This design was run with modified .lib files in place of the original ASAP7 PDK's. Gate delays, capacitances and power were changed (see the excerpt below), so these are not the results of the original ASAP7. The PDK's .lef, .gds and wire RC files are unchanged.

$ cat src/rtl/delay_line.sv
// Programmable-tap delay line: MAX_DEPTH shift stages with per-stage valid bits,
// a runtime-selected output tap and a saturating fill counter that drives primed.
module delay_line #(
    parameter int D_WIDTH   = 8,
    parameter int MAX_DEPTH = 16,
    localparam int SEL_W    = $clog2(MAX_DEPTH + 1)
) (
    input  logic               clk,
    input  logic               reset_n,
    input  logic               en,
    input  logic               flush,
    input  logic [D_WIDTH-1:0] Din,
    input  logic               din_valid,
    input  logic [SEL_W-1:0]   delay_sel,
    output logic [D_WIDTH-1:0] Dout,
    output logic               dout_valid,
    output logic               primed
);

    localparam int IDX_W = $clog2(MAX_DEPTH);
    localparam logic [SEL_W-1:0] MAX_D = SEL_W'(MAX_DEPTH);

    // din_valid is not a handshake: it is a tag that travels with its sample,
    // and dout_valid is simply that tag read back from the selected tap.
    logic [D_WIDTH-1:0] stage [MAX_DEPTH];
    logic [MAX_DEPTH-1:0] vld;
    logic [SEL_W-1:0]     fill_cnt;
    logic [SEL_W-1:0]     eff_d;
    logic [IDX_W-1:0]     tap;

    always_comb begin
        eff_d = delay_sel;
        if (delay_sel == '0) begin
            eff_d = SEL_W'(1);
        end else if (delay_sel > MAX_D) begin
            eff_d = MAX_D;
        end
        tap = IDX_W'(eff_d - SEL_W'(1));
    end

    // Flush wins over en: valid tracking restarts, stage data is left in place.
    always_ff @(posedge clk or negedge reset_n) begin
        if (!reset_n) begin
            for (int i = 0; i < MAX_DEPTH; i++) begin
                stage[i] <= '0;
            end
            vld      <= '0;
            fill_cnt <= '0;
        end else if (flush) begin
            vld      <= '0;
            fill_cnt <= '0;
        end else if (en) begin
            stage[0] <= Din;
            for (int i = 1; i < MAX_DEPTH; i++) begin
                stage[i] <= stage[i-1];
            end
            vld <= {vld[MAX_DEPTH-2:0], din_valid};
            if (fill_cnt != MAX_D) begin
                fill_cnt <= fill_cnt + SEL_W'(1);
            end
        end
    end

    assign Dout       = stage[tap];
    assign dout_valid = vld[tap];
    assign primed     = (fill_cnt >= eff_d);

endmodule

$ cat config.mk
export PLATFORM = asap7
export DESIGN_NAME = delay_line
export DESIGN_NICKNAME = d
export VERILOG_FILES = /design/src/rtl/delay_line.sv
export SDC_FILE = /design/constraint.sdc
export NUM_CORES = 1
export LEC_CHECK = 0
export ABC_AREA = 1
export BUFFER_PORTS_ARGS = -buffer_cell BUFx2_ASAP7_75t_R
export CAP_MARGIN = 20
export CORE_MARGIN = 1.2
export CORE_UTILIZATION = 69
export CORNER = WC
export CTS_BUF_LIST = BUFx8_ASAP7_75t_R
export CTS_CLUSTER_DIAMETER = 8
export DETAILED_ROUTE_END_ITERATION = 8
export HOLD_SLACK_MARGIN = 3.0
export PLACE_DENSITY = 0.89
export SYNTH_ARGS = -nofsm -noshare
export SYNTH_HDL_FRONTEND = slang
export SYNTH_SLANG_ARGS = --single-unit
export WC_NLDM_LIB_FILES = /design/modified/asap7sc7p5t_AO_RVT_SS_nldm_211120.lib /design/modified/asap7sc7p5t_INVBUF_RVT_SS_nldm_220122.lib /design/modified/asap7sc7p5t_OA_RVT_SS_nldm_211120.lib /design/modified/asap7sc7p5t_SIMPLE_RVT_SS_nldm_211120.lib /design/modified/asap7sc7p5t_SEQ_RVT_SS_nldm_220123.lib
$ cat constraint.sdc
# times in ps, capacitances in fF
create_clock -name clk -period 480 [get_ports clk]
set_clock_uncertainty 10 [all_clocks]
set_input_delay 72 -clock clk [delete_from_list [all_inputs] [get_ports clk]]
set_output_delay 72 -clock clk [all_outputs]
set_load 2 [all_outputs]
$ cat asap7_excerpts/config.mk
# Some lines of asap7/config.mk
# A value set with ?= is a default, which the design's own settings replace.
export DONT_USE_CELLS          = *x1p*_ASAP7* *xp*_ASAP7*
export DONT_USE_CELLS          += SDF* ICG*
export PLACE_DENSITY ?= 0.60
export MIN_ROUTING_LAYER       ?= M2
export MIN_CLK_ROUTING_LAYER   ?= M4
export MAX_ROUTING_LAYER       ?= M7
$ cat asap7_excerpts/tech.lef
# Some lines of asap7/lef/asap7_tech_1x_201209.lef
LAYER M2
  TYPE ROUTING ;
  DIRECTION HORIZONTAL ;
  WIDTH 0.018 ;
  PITCH 0.045 0.036 ;
END M2
LAYER M3
  TYPE ROUTING ;
  DIRECTION VERTICAL ;
  PITCH 0.036 ;
  WIDTH 0.018 ;
END M3
LAYER M4
  TYPE ROUTING ;
  DIRECTION HORIZONTAL ;
  PITCH 0.048 ;
  WIDTH 0.024 ;
END M4
LAYER M5
  TYPE ROUTING ;
  DIRECTION VERTICAL ;
  PITCH 0.048 ;
  WIDTH 0.024 ;
END M5
LAYER M6
  TYPE ROUTING ;
  DIRECTION HORIZONTAL ;
  PITCH 0.064 ;
  WIDTH 0.032 ;
END M6
LAYER M7
  TYPE ROUTING ;
  DIRECTION VERTICAL ;
  PITCH 0.064 ;
  WIDTH 0.032 ;
  TYPE ROUTING ;
  DIRECTION VERTICAL ;
END M7
# Some lines of asap7/lef/asap7sc7p5t_28_R_1x_220121a.lef
SITE asap7sc7p5t
  CLASS CORE ;
  SIZE 0.054 BY 0.270 ;
END asap7sc7p5t
$ cat asap7_excerpts/setRC.tcl
# Some lines of asap7/setRC.tcl
# kohm/um and fF/um, for estimates until the routed wires are extracted.
set_layer_rc -layer M2 -resistance 4.62311E-02 -capacitance 1.84542E-01
set_layer_rc -layer M3 -resistance 3.63251E-02 -capacitance 1.53955E-01
set_layer_rc -layer M4 -resistance 2.03083E-02 -capacitance 1.89434E-01
set_layer_rc -layer M5 -resistance 1.93005E-02 -capacitance 1.71593E-01
set_layer_rc -layer M6 -resistance 1.18619E-02 -capacitance 1.76146E-01
set_layer_rc -layer M7 -resistance 1.25311E-02 -capacitance 1.47030E-01
set_wire_rc -signal -resistance 3.23151E-02 -capacitance 1.73323E-01
set_wire_rc -clock -resistance 5.13971E-02 -capacitance 1.44549E-01
$ cat asap7_excerpts/modified/cells.lib
/* modified .lib (not the original values) */
/* Excerpt of the modified library that the flow read. Cells: for some kinds of gate, the type with
   the most instances after synthesis (run 1). It also covers part of the worst setup path after
   synthesis (run 1). Some of that path's arcs have their delay table, with only the index points
   near the path's slews and loads. Of an arc's conditions, only those that set its delay on the
   path are kept. The other tables are samples, cut to their first index points. Units and nominal
   conditions, the same in each file, are given once. Everything else is left out. */
/* /design/modified/asap7sc7p5t_AO_RVT_SS_nldm_211120.lib (modified) */
library (asap7sc7p5t_AO_RVT_SS_nldm_211120) {
  delay_model : table_lookup;
  capacitive_load_unit (1,ff);
  leakage_power_unit : "1pW";
  time_unit : "1ps";
  voltage_unit : "1V";
  nom_voltage : 0.63;
  lu_table_template (delay_template_7x7_x1) {
    variable_1 : input_net_transition;
    variable_2 : total_output_net_capacitance;
  }
  power_lut_template (power_template_7x7_x1) {
    variable_1 : input_transition_time;
    variable_2 : total_output_net_capacitance;
  }
  cell (AO21x1_ASAP7_75t_R) {
    area : 0.08748;
    leakage_power () {
      value : 702.051;
    }
    pin (Y) {
      direction : output;
      function : "(A1 * A2) + (B)";
      timing () {
        related_pin : "A1";
        timing_sense : positive_unate;
        timing_type : combinational;
        cell_fall (delay_template_7x7_x1) {
          index_1 ("10, 20, 40");
          index_2 ("0.72, 1.44, 2.88");
          values ( \
            "19.5603, 22.5028, 27.4865", \
            "21.3892, 24.2966, 29.2992", \
            "25.1615, 28.0871, 33.095" \
          );
        }
      }
      internal_power () {
        related_pin : "B";
        when : "(!A1 * !A2)";
        rise_power (power_template_7x7_x1) {
          index_1 ("5, 10, 20");
          index_2 ("0.72, 1.44, 2.88");
          values ( \
            "0.0635769, 0.0656625, 0.0672564", \
            "0.0617353, 0.0639016, 0.0656461", \
            "0.0583493, 0.0602661, 0.0624365" \
          );
        }
      }
    }
    pin (A1) {
      direction : input;
      capacitance : 0.540231;
    }
    pin (A2) {
      direction : input;
      capacitance : 0.554665;
    }
    pin (B) {
      direction : input;
      capacitance : 0.555598;
    }
  }
}
/* /design/modified/asap7sc7p5t_INVBUF_RVT_SS_nldm_220122.lib (modified) */
library (asap7sc7p5t_INVBUF_RVT_SS_nldm_211120) {
  lu_table_template (delay_template_7x7_x1) {
    variable_1 : input_net_transition;
    variable_2 : total_output_net_capacitance;
  }
  cell (BUFx2_ASAP7_75t_R) {
    area : 0.0729;
    leakage_power () {
      value : 1735.03;
    }
    pin (Y) {
      direction : output;
      function : "A";
    }
    pin (A) {
      direction : input;
      capacitance : 0.481175;
    }
  }
  cell (BUFx3_ASAP7_75t_R) {
    area : 0.08748;
    pin (Y) {
      direction : output;
      function : "A";
      timing () {
        related_pin : "A";
        timing_sense : positive_unate;
        timing_type : combinational;
        cell_fall (delay_template_7x7_x1) {
          index_1 ("5, 10");
          index_2 ("2.88, 5.76, 11.52");
          values ( \
            "21.423, 25.7272, 33.3043", \
            "22.6621, 26.9487, 34.5429" \
          );
        }
      }
    }
    pin (A) {
      direction : input;
      capacitance : 0.558322;
    }
  }
  cell (INVx1_ASAP7_75t_R) {
    area : 0.04374;
    leakage_power () {
      value : 572.798;
    }
    pin (Y) {
      direction : output;
      function : "!A";
      timing () {
        related_pin : "A";
        timing_sense : negative_unate;
        timing_type : combinational;
        cell_rise (delay_template_7x7_x1) {
          index_1 ("10, 20, 40");
          index_2 ("2.88, 5.76, 11.52, 23.04");
          values ( \
            "20.296, 34.8395, 63.9016, 122.032", \
            "23.1593, 37.6857, 66.7437, 124.912", \
            "29.1556, 43.724, 72.6937, 130.649" \
          );
        }
      }
    }
    pin (A) {
      direction : input;
      capacitance : 0.497739;
    }
  }
}
/* /design/modified/asap7sc7p5t_OA_RVT_SS_nldm_211120.lib (modified) */
library (asap7sc7p5t_OA_RVT_SS_nldm_211120) {
  lu_table_template (delay_template_7x7_x1) {
    variable_1 : input_net_transition;
    variable_2 : total_output_net_capacitance;
  }
  power_lut_template (power_template_7x7_x1) {
    variable_1 : input_transition_time;
    variable_2 : total_output_net_capacitance;
  }
  cell (OAI21x1_ASAP7_75t_R) {
    area : 0.11664;
    leakage_power () {
      value : 935.513;
    }
    pin (Y) {
      direction : output;
      function : "(!A1 * !A2) + (!B)";
      timing () {
        related_pin : "B";
        timing_sense : negative_unate;
        timing_type : combinational;
        when : "(!A1 * A2)";
        cell_fall (delay_template_7x7_x1) {
          index_1 ("40, 80, 160, 320");
          index_2 ("0.72, 1.44");
          values ( \
            "11.045, 13.3103", \
            "14.5003, 17.6513", \
            "19.3053, 23.5035", \
            "26.0201, 31.6184" \
          );
        }
      }
      internal_power () {
        related_pin : "B";
        when : "(!A1 * A2)";
        rise_power (power_template_7x7_x1) {
          index_1 ("5, 10");
          index_2 ("0.72, 1.44");
          values ( \
            "0.304566, 0.308377", \
            "0.299153, 0.302955" \
          );
        }
      }
    }
    pin (A1) {
      direction : input;
      capacitance : 0.884286;
    }
    pin (A2) {
      direction : input;
      capacitance : 0.751956;
    }
    pin (B) {
      direction : input;
      capacitance : 1.0041;
    }
  }
}
/* /design/modified/asap7sc7p5t_SIMPLE_RVT_SS_nldm_211120.lib (modified) */
library (asap7sc7p5t_SIMPLE_RVT_SS_nldm_211120) {
  lu_table_template (delay_template_7x7_x1) {
    variable_1 : input_net_transition;
    variable_2 : total_output_net_capacitance;
  }
  cell (AND3x1_ASAP7_75t_R) {
    area : 0.08748;
    leakage_power () {
      value : 799.134;
    }
    pin (Y) {
      direction : output;
      function : "(A * B * C)";
      timing () {
        related_pin : "A";
        timing_sense : positive_unate;
        timing_type : combinational;
        cell_rise (delay_template_7x7_x1) {
          index_1 ("5, 10, 20");
          index_2 ("0.72, 1.44, 2.88");
          values ( \
            "24.9195, 29.4527, 37.3172", \
            "25.8601, 30.3666, 38.2536", \
            "28.0163, 32.536, 40.4175" \
          );
        }
      }
    }
    pin (A) {
      direction : input;
      capacitance : 0.641942;
    }
    pin (B) {
      direction : input;
      capacitance : 0.598026;
    }
    pin (C) {
      direction : input;
      capacitance : 0.597101;
    }
  }
  cell (MAJx2_ASAP7_75t_R) {
    area : 0.13122;
    leakage_power () {
      value : 1856.55;
    }
    pin (Y) {
      direction : output;
      function : "(A * B) + (A * C) + (B * C)";
      timing () {
        related_pin : "A";
        timing_sense : positive_unate;
        timing_type : combinational;
        cell_rise (delay_template_7x7_x1) {
          index_1 ("5, 10");
          index_2 ("1.44, 2.88, 5.76");
          values ( \
            "16.4892, 19.5517, 24.8552", \
            "17.2824, 20.3364, 25.6463" \
          );
        }
      }
    }
    pin (A) {
      direction : input;
      capacitance : 0.472498;
    }
    pin (B) {
      direction : input;
      capacitance : 0.889296;
    }
    pin (C) {
      direction : input;
      capacitance : 0.750228;
    }
  }
  cell (NAND2x1_ASAP7_75t_R) {
    area : 0.08748;
    leakage_power () {
      value : 764.925;
    }
    pin (Y) {
      direction : output;
      function : "(!A) + (!B)";
      timing () {
        related_pin : "A";
        timing_sense : negative_unate;
        timing_type : combinational;
        cell_rise (delay_template_7x7_x1) {
          index_1 ("5, 10");
          index_2 ("0.72, 1.44, 2.88");
          values ( \
            "9.81253, 12.9239, 19.0157", \
            "10.8904, 14.0285, 20.1455" \
          );
        }
      }
    }
    pin (A) {
      direction : input;
      capacitance : 0.897152;
    }
    pin (B) {
      direction : input;
      capacitance : 0.896711;
    }
  }
  cell (NOR2x1_ASAP7_75t_R) {
    area : 0.08748;
    leakage_power () {
      value : 1068.5;
    }
    pin (Y) {
      direction : output;
      function : "(!A * !B)";
      timing () {
        related_pin : "A";
        timing_sense : negative_unate;
        timing_type : combinational;
        cell_rise (delay_template_7x7_x1) {
          index_1 ("5, 10, 20");
          index_2 ("0.72, 1.44");
          values ( \
            "13.6658, 18.2229", \
            "15.2653, 19.8562", \
            "18.0342, 22.6594" \
          );
        }
      }
    }
    pin (A) {
      direction : input;
      capacitance : 0.742762;
    }
    pin (B) {
      direction : input;
      capacitance : 0.754967;
    }
  }
  cell (OR3x1_ASAP7_75t_R) {
    area : 0.08748;
    leakage_power () {
      value : 552.8;
    }
    pin (Y) {
      direction : output;
      function : "(A) + (B) + (C)";
      timing () {
        related_pin : "A";
        timing_sense : positive_unate;
        timing_type : combinational;
        cell_fall (delay_template_7x7_x1) {
          index_1 ("20, 40");
          index_2 ("0.72, 1.44, 2.88");
          values ( \
            "26.3683, 29.7385, 35.2409", \
            "29.7499, 33.0993, 38.6049" \
          );
        }
      }
    }
    pin (A) {
      direction : input;
      capacitance : 0.505245;
    }
    pin (B) {
      direction : input;
      capacitance : 0.470031;
    }
    pin (C) {
      direction : input;
      capacitance : 0.47051;
    }
  }
  cell (TIEHIx1_ASAP7_75t_R) {
    area : 0.04374;
    leakage_power () {
      value : 0.789964;
    }
    pin (H) {
      direction : output;
      function : "1";
    }
  }
  cell (XNOR2x2_ASAP7_75t_R) {
    area : 0.16038;
    leakage_power () {
      value : 2099.17;
    }
    pin (Y) {
      direction : output;
      function : "(A * B) + (!A * !B)";
      timing () {
        related_pin : "A";
        timing_sense : positive_unate;
        timing_type : combinational;
        when : "B";
        cell_rise (delay_template_7x7_x1) {
          index_1 ("5, 10, 20");
          index_2 ("1.44, 2.88");
          values ( \
            "27.7143, 32.829", \
            "28.8644, 33.9809", \
            "31.1313, 36.2384" \
          );
        }
      }
    }
    pin (A) {
      direction : input;
      capacitance : 1.06459;
    }
    pin (B) {
      direction : input;
      capacitance : 1.01337;
    }
  }
}
/* /design/modified/asap7sc7p5t_SEQ_RVT_SS_nldm_220123.lib (modified) */
library (asap7sc7p5t_SEQ_RVT_SS_nldm_220123) {
  lu_table_template (delay_template_7x7) {
    variable_1 : input_net_transition;
    variable_2 : total_output_net_capacitance;
  }
  power_lut_template (passive_power_template_7x1) {
    variable_1 : input_transition_time;
  }
  cell (DFFASRHQNx1_ASAP7_75t_R) {
    area : 0.37908;
    leakage_power () {
      value : 2082.28;
    }
    pin (QN) {
      direction : output;
      function : "IQN";
      timing () {
        related_pin : "CLK";
        timing_sense : non_unate;
        timing_type : rising_edge;
        cell_rise (delay_template_7x7) {
          index_1 ("5, 10, 20");
          index_2 ("0.72, 1.44");
          values ( \
            "52.7878, 58.4793", \
            "54.0772, 59.779", \
            "56.68, 62.3873" \
          );
        }
      }
    }
    pin (CLK) {
      direction : input;
      capacitance : 0.468701;
      internal_power () {
        when : "(!D * !RESETN * !SETN * !QN)";
        rise_power (passive_power_template_7x1) {
          index_1 ("5, 10, 20");
          values ( \
            "0.201655, 0.200161, 0.197796" \
          );
        }
      }
    }
    pin (D) {
      direction : input;
      capacitance : 0.570036;
    }
    pin (RESETN) {
      direction : input;
      capacitance : 0.760347;
    }
    pin (SETN) {
      direction : input;
      capacitance : 1.10852;
    }
    ff (IQN,IQNN) {
      clear : "!SETN";
      clocked_on : "CLK";
      next_state : "!D";
      preset : "!RESETN";
    }
  }
}
(results with the modified .lib)
=== Word level (Yosys, flattened, before mapping) ===
Index checks and enable logic that the tools add are counted.

* Eq/ne operators: 1
* Add/subtract/negate cells: 2
* Reduce and logical (&&, ||, !) cells: 5
* Muxes and demuxes: 12
* Bitwise logic cells: 2
* Magnitude comparators: 4

{| class="wikitable"
|+ Operator list
! cell !! number
|-
| $bmux W8 S4 || 1
|-
| $mux W16 || 2
|-
| $mux W5 || 5
|-
| $mux W8 || 2
|-
| $add A5 B1 Y5 const B || 1
|-
| $ge A5 B5 Y1 || 1
|-
| $ge A5 B5 Y1 const B || 1
|-
| $gt A5 B5 Y1 const B || 1
|-
| $logic_not A5 Y1 || 1
|-
| $lt A4 B5 Y1 const B || 1
|-
| $ne A5 B5 Y1 const B || 1
|-
| $not A4 Y5 || 1
|-
| $bmux W1 S4 || 1
|-
| $reduce_and A2 Y1 || 2
|-
| $reduce_bool A2 Y1 || 2
|-
| $sub A4 B1 Y4 const B || 1
|-
| $mux W1 || 1
|-
| $not A1 Y1 || 1
|}

* Word-level logic and storage cells: 44
* Output and inout port bits: 10
* Flip-flop bits (word level): 149

=== Logic depth before layout (Yosys ltp) ===
Gate-level depths: netlist (run 1).

* Word-level depth: 8
* Depth in mapped cells: 11
* Depth with buffers taken out: 9

=== Worst setup path after synthesis (run 1) ===
No wires, ideal clock.

* Kind: input -> output
* Start point: input delay_sel[2]
* End point: output Dout[1]
* Slack: 135.9 ps
* Buffers on the path: 2
* Data arrival time: 262.1 ps
* Stages: 7
* Path through: BUFx3 > OR3x1 > AO21x1 > BUFx3 > INVx1 > OAI21x1 > OAI22x1

* Cells in the longest elaborated chain, start to end: 8
* Elaborated cells on any way between the ends: 9

{| class="wikitable"
|+ Ends and longest elaborated chain
! element !! line !! source
|-
| start, declared || 14 || <nowiki>input logic [SEL_W-1:0] delay_sel,</nowiki>
|-
| $gt A5 B5 Y1 || 35 || <nowiki>end else if (delay_sel > MAX_D) begin</nowiki>
|-
| $mux W5 || 35 ||
|-
| $mux W5 (*) || 33 || <nowiki>if (delay_sel == '0) begin</nowiki>
|-
| $sub A4 B1 Y4 (*) || 38 || <nowiki>tap = IDX_W'(eff_d - SEL_W'(1));</nowiki>
|-
| $not A4 Y5 (not written as such) (*) || 64 || <nowiki>assign Dout = stage[tap];</nowiki>
|-
| $bmux W8 S4 (*) || 64 ||
|-
| $mux W8 (not written as such) (*) (2 in series) || 64 ||
|-
| end, declared || 15 || <nowiki>output logic [D_WIDTH-1:0] Dout,</nowiki>
|}

Mark *: on every way between the ends. The rest lies on a longest branch, timed or not. The select of a mux whose other input is x is not followed.

=== Final worst setup path (run 1) ===
* Start point: input delay_sel[2]
* End point: output Dout[4]

Same word-level chain as after synthesis.

=== Use of the excerpt's cells after synthesis (run 1) ===
{| class="wikitable"
|+ Instances and area
! cell type !! number !! total area (um^2)
|-
| OAI21x1 || 169 || 19.712
|-
| INVx1 || 159 || 6.955
|-
| DFFASRHQNx1 || 149 || 56.483
|-
| AO21x1 || 117 || 10.235
|-
| NOR2x1 || 76 || 6.648
|-
| NAND2x1 || 68 || 5.949
|-
| BUFx2 || 44 || 3.208
|-
| BUFx3 || 9 || 0.787
|-
| OR3x1 || 6 || 0.525
|-
| AND3x1 || 2 || 0.175
|-
| XNOR2x2 || 1 || 0.160
|-
| MAJx2 || 1 || 0.131
|-
| TIEHIx1 || 1 || 0.044
|-
| types not in the excerpt (19) || 114 || 14.143
|-
| all cells || 916 || 125.155
|}

=== Cell delays on the worst setup path before layout (run 1) ===
No wires, ideal clock.

* Kind: input -> output
* Input arrival: 72.0 ps

{| class="wikitable"
|+ Arcs
! cell type !! timing arc !! transitions !! input slew (ps) !! fanout !! load capacitance (fF) !! arc delay (ps) !! output arrival (ps)
|-
| BUFx3 || A to Y || fall to fall || 0.0 || 10 || 5.96 || 24.8 || 96.8
|-
| OR3x1 || A to Y || fall to fall || 20.6 || 1 || 0.53 || 25.6 || 122.4
|-
| AO21x1 || A1 to Y || fall to fall || 10.4 || 1 || 0.56 || 19.0 || 141.3
|-
| BUFx3 || A to Y || fall to fall || 8.7 || 10 || 9.53 || 31.6 || 172.9
|-
| INVx1 || A to Y || fall to rise || 29.2 || 9 || 9.03 || 56.9 || 229.9
|-
| OAI21x1 || B to Y || rise to fall || 103.9 || 1 || 0.88 || 16.7 || 246.6
|-
| OAI22x1 || B2 to Y || fall to rise || 18.3 || 1 || 2.00 || 15.5 || 262.1
|}

* Data arrival time: 262.1 ps
* Required time: 398.0 ps
* Slack: 135.9 ps

(results with the modified .lib)
==> results of run 1 <==
==> metrics by stage <==
step / worst slack [ps] / util, % / hold slack (ps) / instances / area, µm²
after global routing: 37.5 / 79.0 / 10.8 / 1191 / 140
after detailed placement: 53.5 / 76.1 / 40.3 / 1160 / 135
final: 48.1 / 79.0 / 13.9 / 1191 / 140
after floorplan: 136 / - / 38.5 / 1064 / 132
after global placement: 59.9 / 76.1 / 40.4 / 1160 / 135
after CTS: 52.9 / 79.0 / 12.6 / 1191 / 140
==> Yosys cell counts, types with 8 or more instances <==
master,n
NOR2x1,76
INVx1,159
AO21x1,117
OAI22x1,16
DFFASRHQNx1,149
NAND2x1,68
OAI21x1,169
NAND3x1,8
AOI21x1,19
OA21x2,33
BUFx3,9
AO22x1,14
BUFx2,44
==> path summary, 6_finish.rpt <==
kind                                              start                       to  slack [ps]  cells past startpoint
min in group asynchronous                       reset_n       vld[3]$_DFFE_PN0P_          16                      1
worst min register to register   stage[102]$_DFFE_PN0P_    stage[94]$_DFFE_PN0P_          44                      1
worst min-delay path                             Din[4]   stage[124]$_DFFE_PN0P_          14                      2
worst max-delay path                       delay_sel[2]                  Dout[4]          48                     12
max in group asynchronous                       reset_n   stage[110]$_DFFE_PN0P_         309                      2
worst max register to register  fill_cnt[2]$_DFFE_PN0P_  fill_cnt[3]$_DFFE_PN0P_         233                      8
==> power groups by stage <==
stage                     Clock, µW  Sequential, µW  Combinational (µW)
after CTS                       263             324                 234
after detailed placement          0             327                 233
final                           264             324                 236
after global placement            0             327                 229
after global routing            272             327                 248
after floorplan                   0             321                 201
==> flip-flops by register name (all words and copies together), names as in the netlist <==
name,cells
fill_cnt,5
vld,16
stage,128
==> critical path, delay by kind of cell <==
| family | cells | cell delay (ps) |
|---|---|---|
| buf+inv | 5 | 127 |
| simple gates | 3 | 83 |
| compound gates | 4 | 57 |
==> kinds of logic after synthesis <==
family	Yosys count
simple gates	168
other cells	1
xor+xnor	1
compound gates	373
flops	149
fa+ha+maj	1
buf+inv	223
==> layer usage <==
| metal | vias up | share of wire, % |
|---|---|---|
| M5 | 0 | 2.0 |
| M6 | 0 | 0 |
| M4 | 58 | 13 |
| M3 | 638 | 53 |
| M1 | 3142 | - |
| M2 | 4744 | 33 |
| M7 | - | 0 |
==> area by class of cell <==
type                    instances  share of cell area (%)
well taps                      98                    2.04
inverters                     164                    5.23
tie cells                     149                    4.66
multi-input cells             543                    40.4
clock inverters                14                    1.48
flip-flops and latches        149                    40.4
clock buffers                  17                    2.13
repair buffers                 57                    3.73
==> metrics, run 1 <==
outcome=complete, no violations; CP max-delay cell=BUFx3; synth warn=1; Setup Fix Bufs, Post-CTS=0; Initial Utilization=a little over two thirds; P per Cell Area=5880 mW/mm²; horizontal die dimension=~16 µm; cell mode on critical path=OAI21x1; share of cells above drive strength 1=between 10% and 20%; layout filler cell count=879; Crit path arrival time=around 350 ps; Root Buffer=BUFx8; combinational group share of total power=roughly 29%; Worst setup EP type=output pin; adder-cell area share of the yosys netlist=0.105%; clock network fraction of design power=32.0%; Buffers on Ports=27; flops & latches, synth=between 100 and 150; Max Cap Viol=0; GRT busiest layer=M2; Clock Pin Slew Worst Setup and Hold Paths=22 ps; average routed wire per standard cell=2.01 µm; ant diodes=0; area leader, netlist=DFFASRHQNx1; Synth Area per Inst=0.137 µm²; post-synthesis sequential area ratio=between 40% and 50%; Leakage=roughly 0.73 µW; Pint=between 500 and 600 µW; Psw=roughly 300 µW; final period utilization=90.0%; Die Y=around 16 µm; CTS Hold Buffers Added=0; clk sinks=149; Final TNS setup=0 ps; M3 Track Usage GR=25.7%; first-pass GRT wire length=a little under 4 mm; # IOs=28; Worst-Margin Slew=around 260 ps; Area contributors post-synth=DFFASRHQNx1 (45%), OAI21x1 (16%), AO21x1 (8.2%); largest net degree at the start of global routing=64; RSZ-0062 raised after global routing=no; largest vdd supply drop=between 2000 and 2500 µV; area delta synth->final=11.8%; Slew HR=17.6%; Hold Crit Class=in -> reg; multi-input logic area=roughly 57 µm²; Congestion Overflow GR=0; # rows=just under 50; sw frac=~36%; number of slew-limit violations in the final report=0; main flop type after synthesis=DFFASRHQNx1; GR Util M2=between 20 and 30%; initial DRC count=roughly 190; post-route antenna net violation count=0; CTS tree=built; complex-gate fraction of the synthesized area=between 30% and 40%; Final setup viols=0; H-Tree Level Count=4; vias=between 8000 and 9000; Worst Path Required=398 ps; post-synthesis cell type count=32; most frequent cells in the layout=OAI21x1 (169), INVx1 (159), DFFASRHQNx1 (149), TIEHIx1 (149), AO21x1 (117); Avg Vias per Cell=approximately 7.2; clock latency on the worst-skew pair=between 60 and 70 ps; vias in the first global route=about 7800; flip-flop and latch area=about 56 µm²; Core Box Area=approximately 180 µm²; M2 wire length=between 700 and 800 µm; M3 wire length=1.26 mm; Remaining DRCs=0; clock buffer depth=2; min Tclk post-route=432 ps; synthesized instance count=just over 900; global routing usage on M4=2.54%; worst path cell trace=BUFx2 > OR2x4 > OAI21x1 > NAND2x2 > BUFx3 > NAND2x1 > OAI21x1 > INVx1 > OAI21x1 > INVx1 > OAI22x1 > BUFx2; # resized after CTS=0; Hold Fails Final Rpt=0; top-area cell type share of the netlist area=a little under half; dpl hpwl=approximately 1.6 mm; synthesized area=between 100 and 150 µm²; drt total wl=around 2.4 mm; Synth async-reset ratio=100%; Detail Route M4 WL=roughly 300 µm; max incr delay on CP=~50 ps; largest family of logic cells by synthesized area=compound AO/OA/AOI/OAI gates; Seq pwr share=39.4%; die area=around 250 µm²; CP Launch Type=input pin; Placer Congestion=about 0.57; commonest non-fill, non-tap cell in the layout=OAI21x1; Num CTS Buffers=17; Total GRT Usage=12.1%; Tot Pwr=approximately 800 µW; XOR/XNOR Fraction of Synth Area=less than 1%; Max Freq=between 2000 and 2500 MHz; Worst Path Max Fanout=20; Nets=~1100; CP Class=in -> out; first-pass detailed-route iteration total=4; simple-gate share of the synthesized area=around an eighth
No activity file was read; power rests on OpenSTA's default activity.
==> run 2, diff against run 1 <==
Settings changed: CORE_UTILIZATION 69 to 67, CTS_BUF_LIST BUFx8_ASAP7_75t_R to unset, PLACE_DENSITY 0.89 to 0.87.
(results with the modified .lib)
==> run 2 against run 1 <==
Compared with the run above: worst setup slack lost 11 ps; core utilization is 2.2 points lower; first-iteration DRC count grew 5.3%; count of clock-buffer cells in the layout up 1; routed wire length decreased by 6.1%; sequential cell count unchanged; largest power group unchanged; critical path type unchanged; non-clock buffer count increased by 10; sequential power about the same; register-to-register slack hardly changed; via count decreased by 2.7%.
==> metrics, run 2 (same netlist as run 1, synthesis figures left out) <==
outcome=complete, no violations; dpl hpwl=1.54 mm (-3.0%); Clock Pin Slew Worst Setup and Hold Paths=19 ps (-3 ps); # resized after CTS=0 (unchanged); Leakage=0.743 µW (+2.2%); number of slew-limit violations in the final report=0 (unchanged); Nets=1109 (+0.91%); Total GRT Usage=11.1% (-0.98 points); post-route antenna net violation count=0 (unchanged); Crit path arrival time=360 ps (+11 ps); ant diodes=0 (unchanged); largest net degree at the start of global routing=72 (+13%); initial DRC count=198 (+5.3%); CP Class=in -> out; drt total wl=2.25 mm (-6.1%); Worst Path Required=398 ps (about the same); WHS Endpoint=stage[121]$_DFFE_PN0P_; Max Freq=2260 MHz (-2.4%); Final setup viols=0 (unchanged); worst r2r dst=fill_cnt[3]$_DFFE_PN0P_; Final TNS setup=0 ps (unchanged); Root Buffer=BUFx4; worst path buffer plus inverter count=5 (unchanged); first-pass GRT wire length=3.80 mm (-2.0%); Die Y=16.1 µm (+1.3%); CTS tree=built; area delta synth->final=12.7%; Core Util, Final=76.8% (-2.2 points); H-Tree Level Count=4 (unchanged); layout filler cell count=922 (+4.9%); share of cells above drive strength 1=13.3% (+0.87 points); Biggest register=stage; max incr delay on CP=61 ps (+11 ps); die area=258 µm² (+2.5%); Initial Utilization=68.1% (-2.5 points); vias in the first global route=7679 (-1.3%); number of flip-flops in the largest register=128 (unchanged); Remaining DRCs=0 (unchanged); clock buffer depth=2 (unchanged); clk sinks=149 (unchanged); Hold Crit Class=in -> reg; Worst setup EP type=output pin; largest registers=stage: 128 flops, vld: 16 flops, fill_cnt: 5 flops; Placer Congestion=0.567 (+0.25%); Worst-Margin Slew=255 ps (-8.25 ps); Reg2Reg Depth=8 (unchanged); CP max-delay cell=NAND2x1; Core Box Area=184 µm² (+3.7%); final period utilization=92.2% (+2.2 points); multi-input logic area=56.5 µm² (unchanged); average routed wire per standard cell=1.86 µm (-7.1%); commonest non-fill, non-tap cell in the layout=OAI21x1; # rows=50 (+2.0%); Top Family by Delay on Critical Path=buffers and inverters; horizontal die dimension=16.1 µm (+1.3%); Max Cap Viol=0 (unchanged); vias=8349 (-2.7%); P per Cell Area=6040 mW/mm² (+2.7%); clock latency on the worst-skew pair=90 ps (+21 ps); worst hold path depth=3 (+1); # IOs=28 (unchanged); flip-flop and latch area=56.5 µm² (unchanged); Avg Vias per Cell=6.93 (-3.8%); RSZ-0062 raised after global routing=no; worst path cell trace=BUFx2 > BUFx3 > NOR2x2 > INVx1 > NAND2x2 > NAND2x1 > INVx1 > OAI21x1 > OAI22x1 > BUFx2; min Tclk post-route=442 ps (+10.5 ps); Buffers on Ports=27 (unchanged); Num CTS Buffers=17 (unchanged); Worst Min Path Start=Din[1]; CP Launch Type=input pin; Slew HR=20.2% (+2.6 points); Hold Fails Final Rpt=0 (unchanged); Congestion Overflow GR=0 (unchanged); reg2reg start=fill_cnt[2]$_DFFE_PN0P_; first-pass detailed-route iteration total=4 (unchanged); Worst Path Max Fanout=11 (-45%); largest vdd supply drop=2640 µV (+8.1%); most frequent cells in the layout=OAI21x1 (169), INVx1 (159), DFFASRHQNx1 (149), TIEHIx1 (149), AO21x1 (117); worst reg2reg setup slack=232 ps (about the same)
==> run 2: cell types whose count changed in the layout (fill, tap and decap cells not counted), moves of 2 or more <==
cell / previous run / this run
BUFx8: 17 / 0
BUFx10: 0 / 16
BUFx2: 26 / 39
BUFx6f: 10 / 8
INVx3: 0 / 2
==> run 2: worst max-delay path by stage <==
stage,startpoint,endpoint,cells after the start
2_1_floorplan,delay_sel[2],Dout[1],7
3_3_place_gp,delay_sel[4],Dout[1],10
3_5_place_dp,delay_sel[4],Dout[6],10
4_1_cts,delay_sel[4],Dout[1],10
5_1_grt,delay_sel[4],Dout[6],10
6_report,delay_sel[4],Dout[1],10
==> run 2: layer usage <==
layer / vias up / track usage (%) / wire length (µm)
M1: 3163 / - / -
M4: 43 / 1.94 / 243
M7: - / 0 / 0
M6: 0 / 0 / 0
M3: 535 / 23.0 / 1180
M5: 0 / 2.58 / 41
M2: 4608 / 26.8 / 784
==> run 2: cell type report <==
class,instances,area share (%)
repair buffers,67,4.11
flip-flops and latches,149,40.1
clock inverters,14,1.44
well taps,100,2.07
tie cells,149,4.62
inverters,164,5.19
multi-input cells,543,40.1
clock buffers,18,2.44
==> run 2: worst min-delay path, cell delays in order <==
cell,delay [ps]
BUFx2,17
BUFx2,19
AO21x1,18
==> run 2: power breakdown <==
part           switching (µW)  internal (µW)
clock network             124            170
logic                     129            104
registers                40.6            283
==> run 2: repair_timing <==
item / CTS / global route
hold buffers: 11 / 1
hold endpoints to repair: 45 / 1
setup buffers: 0 / 0
==> run 2: metrics by stage <==
| step | setup slack, ps | total power, µW | hold slack (ps) | cell area (µm²) | cells |
|---|---|---|---|---|---|
| floorplan | 136 | 522 | 38.5 | 132 | 1064 |
| finish | 37.6 | 852 | 11.4 | 141 | 1204 |
| global placement | 49.9 | 554 | 39.4 | 135 | 1160 |
| detailed placement | 43.3 | 558 | 40.6 | 135 | 1160 |
| CTS | 40.7 | 853 | 3.22 | 141 | 1203 |
| global route | 24.8 | 881 | 5.61 | 141 | 1204 |
==> run 3, diff against run 2 <==
Settings changed: CORE_UTILIZATION 67 to 60, CTS_BUF_LIST set to BUFx4_ASAP7_75t_R BUFx8_ASAP7_75t_R BUFx16f_ASAP7_75t_R, PLACE_DENSITY 0.87 to 0.79.
(results with the modified .lib)
==> run 3 against run 2 <==
Compared with the run above: power grew 15%; global-route usage shrank 0.25 points; core utilization shrank 4.9 points; sequential cell count is the same; routed wire length grew 8.6%; non-clock buffer count grew 19; combinational power grew 3%; cell count grew 1.9%; sequential share of layout area shrank 1.1 points.
==> metrics, run 3 (same netlist as run 1, synthesis figures left out) <==
outcome=complete, no violations; Total GRT Usage=10.9% (-0.25 points); Placer Congestion=0.568 (+0.12%); Root Buffer=BUFx4; share of cells above drive strength 1=14.8% (+1.5 points); Crit path arrival time=345 ps (-15 ps); hold slack=2.00 ps (-9.41 ps); sw frac=32.5% (-2.0 points); most frequent cells in the layout=OAI21x1 (169), INVx1 (159), DFFASRHQNx1 (149), TIEHIx1 (149), AO21x1 (117); Final setup viols=0 (unchanged); P per Cell Area=6760 mW/mm² (+12%); Hold Fails Final Rpt=0 (unchanged); die area=284 µm² (+9.9%); Reg2Reg Depth=8 (unchanged); Final TNS setup=0 ps (unchanged); # rows=52 (+4.0%); Buffers on Ports=27 (unchanged); worst reg2reg setup slack=230 ps (-2 ps); dpl hpwl=1.64 mm (+6.2%); largest vdd supply drop=2880 µV (+9.2%); Num CTS Buffers=17 (unchanged); worst r2r dst=fill_cnt[3]$_DFFE_PN0P_; first-pass detailed-route iteration total=4 (unchanged); number of flip-flops in the largest register=128 (unchanged); CP Class=in -> out; Worst Path Max Fanout=13 (+2); Hold Crit Class=in -> async; Clock Pin Slew Worst Setup and Hold Paths=18 ps (about the same); vias=8602 (+3.0%); first-pass GRT wire length=3.96 mm (+4.1%); Worst setup EP type=output pin; Leakage=0.819 µW (+10%); cell mode on critical path=OAI21x1; Core Box Area=202 µm² (+9.8%); Biggest register=stage; area delta synth->final=15.8%; Nets=1128 (+1.7%); # IOs=28 (unchanged); number of slew-limit violations in the final report=0 (unchanged); commonest non-fill, non-tap cell in the layout=OAI21x1; H-Tree Level Count=4 (unchanged); Max Freq=2340 MHz (+3.5%); Die Y=16.8 µm (+4.8%); Detail Route M4 WL=240 µm (-1.2%); Psw=319 µW (+8.3%); Avg Vias per Cell=7.01 (+1.1%); clock buffer depth=2 (unchanged); vias in the first global route=7756 (+1.0%); Worst Setup Slack, final=52.6 ps (+15.0 ps); post-route antenna net violation count=0 (unchanged); Seq pwr share=33.1% (-4.9 points); drt total wl=2.44 mm (+8.6%); Remaining DRCs=0 (unchanged); reg2reg start=fill_cnt[2]$_DFFE_PN0P_; # resized after CTS=0 (unchanged); worst path cell trace=BUFx2 > NOR2x2 > INVx5 > OAI21x1 > NAND2x1 > OAI21x1 > INVx1 > OAI21x1 > OAI22x1 > BUFx2; Initial Utilization=62.1% (-6.1 points); max incr delay on CP=69 ps (+7 ps); initial DRC count=166 (-16%); combinational group share of total power=24.5% (-3.0 points); M2 wire length=866 µm (+10%); clock latency on the worst-skew pair=114 ps (+24 ps); RSZ-0062 raised after global routing=no; clock network fraction of design power=42.5% (+8.0 points); horizontal die dimension=16.8 µm (+4.8%); ant diodes=0 (unchanged); Setup Fix Bufs, Post-CTS=0 (unchanged); Slew HR=4.95% (-15 points); Core Util, Final=71.9% (-4.9 points); CTS tree=built; clk sinks=149 (unchanged); CP Launch Type=input pin; Max Cap Viol=0 (unchanged); CP max-delay cell=NAND2x1; Tot Pwr=980 µW (+15%); M3 wire length=1.30 mm (+10%); Congestion Overflow GR=0 (unchanged); largest registers=stage: 128 flops, vld: 16 flops, fill_cnt: 5 flops; min Tclk post-route=427 ps (-15.0 ps); Worst Path Required=398 ps (about the same); Worst-Margin Slew=304 ps (+48.8 ps); Pint=660 µW (+19%); largest net degree at the start of global routing=84 (+17%); pre-CTS WS=55.2 ps (+11.9 ps); average routed wire per standard cell=1.99 µm (+6.6%); final period utilization=89.0% (-3.1 points)
[run 3: routing by layer]
| metal | vias to the layer above | part of all wire (%) | track usage (%) |
|---|---|---|---|
| M7 | - | 0 | 0 |
| M6 | 0 | 0 | 0 |
| M5 | 0 | 1.4 | 1.96 |
| M4 | 44 | 9.8 | 1.99 |
| M3 | 497 | 53 | 23.0 |
| M2 | 4860 | 36 | 25.8 |
| M1 | 3201 | - | - |
[run 3: how the worst max path moves through the flow]
| stage | start | cells past startpoint | to |
|---|---|---|---|
| CTS | delay_sel[4] | 10 | Dout[0] |
| floorplan | delay_sel[2] | 7 | Dout[1] |
| global route | delay_sel[4] | 10 | Dout[0] |
| detailed placement | delay_sel[4] | 10 | Dout[0] |
| global placement | delay_sel[4] | 10 | Dout[0] |
| finish | delay_sel[4] | 10 | Dout[0] |
[run 3: final cells by class]
class                   count  area (µm²)
clock buffers              18        5.34
clock inverters            14        2.26
fillers                  1049        56.7
inverters                 164        7.32
multi-input cells         543        56.5
flip-flops and latches    149        56.5
well taps                 104        3.03
tie cells                 149        6.52
repair buffers             86        7.48
[run 3: worst max-delay path: cells and delay by family]
kind                   cells  cell delay [ps]
and+or+nand+nor            2              105
buffers and inverters      4               90
AOI/OAI and AO/OA          4               71
[run 3: power groups by stage]
| stage | Combinational (µW) | Clock [µW] | Sequential, µW |
|---|---|---|---|
| 6_report | 240 | 416 | 324 |
| 5_1_grt | 254 | 427 | 327 |
| 4_1_cts | 239 | 416 | 324 |
| 3_5_place_dp | 235 | 0 | 327 |
| 3_3_place_gp | 232 | 0 | 326 |
| 2_1_floorplan | 201 | 0 | 321 |
[run 3: through the flow]
stage / cells / area [µm²]
floorplan: 1064 / 132
global placement: 1172 / 136
detailed placement: 1172 / 136
CTS: 1226 / 145
global route: 1227 / 145
finish: 1227 / 145
[run 3: repair_timing]
item | 4_1_cts | 5_1_grt
hold endpoints to repair | 27 | 3
hold buffers | 22 | 1
endpoints found under the setup margin | 0 | 0
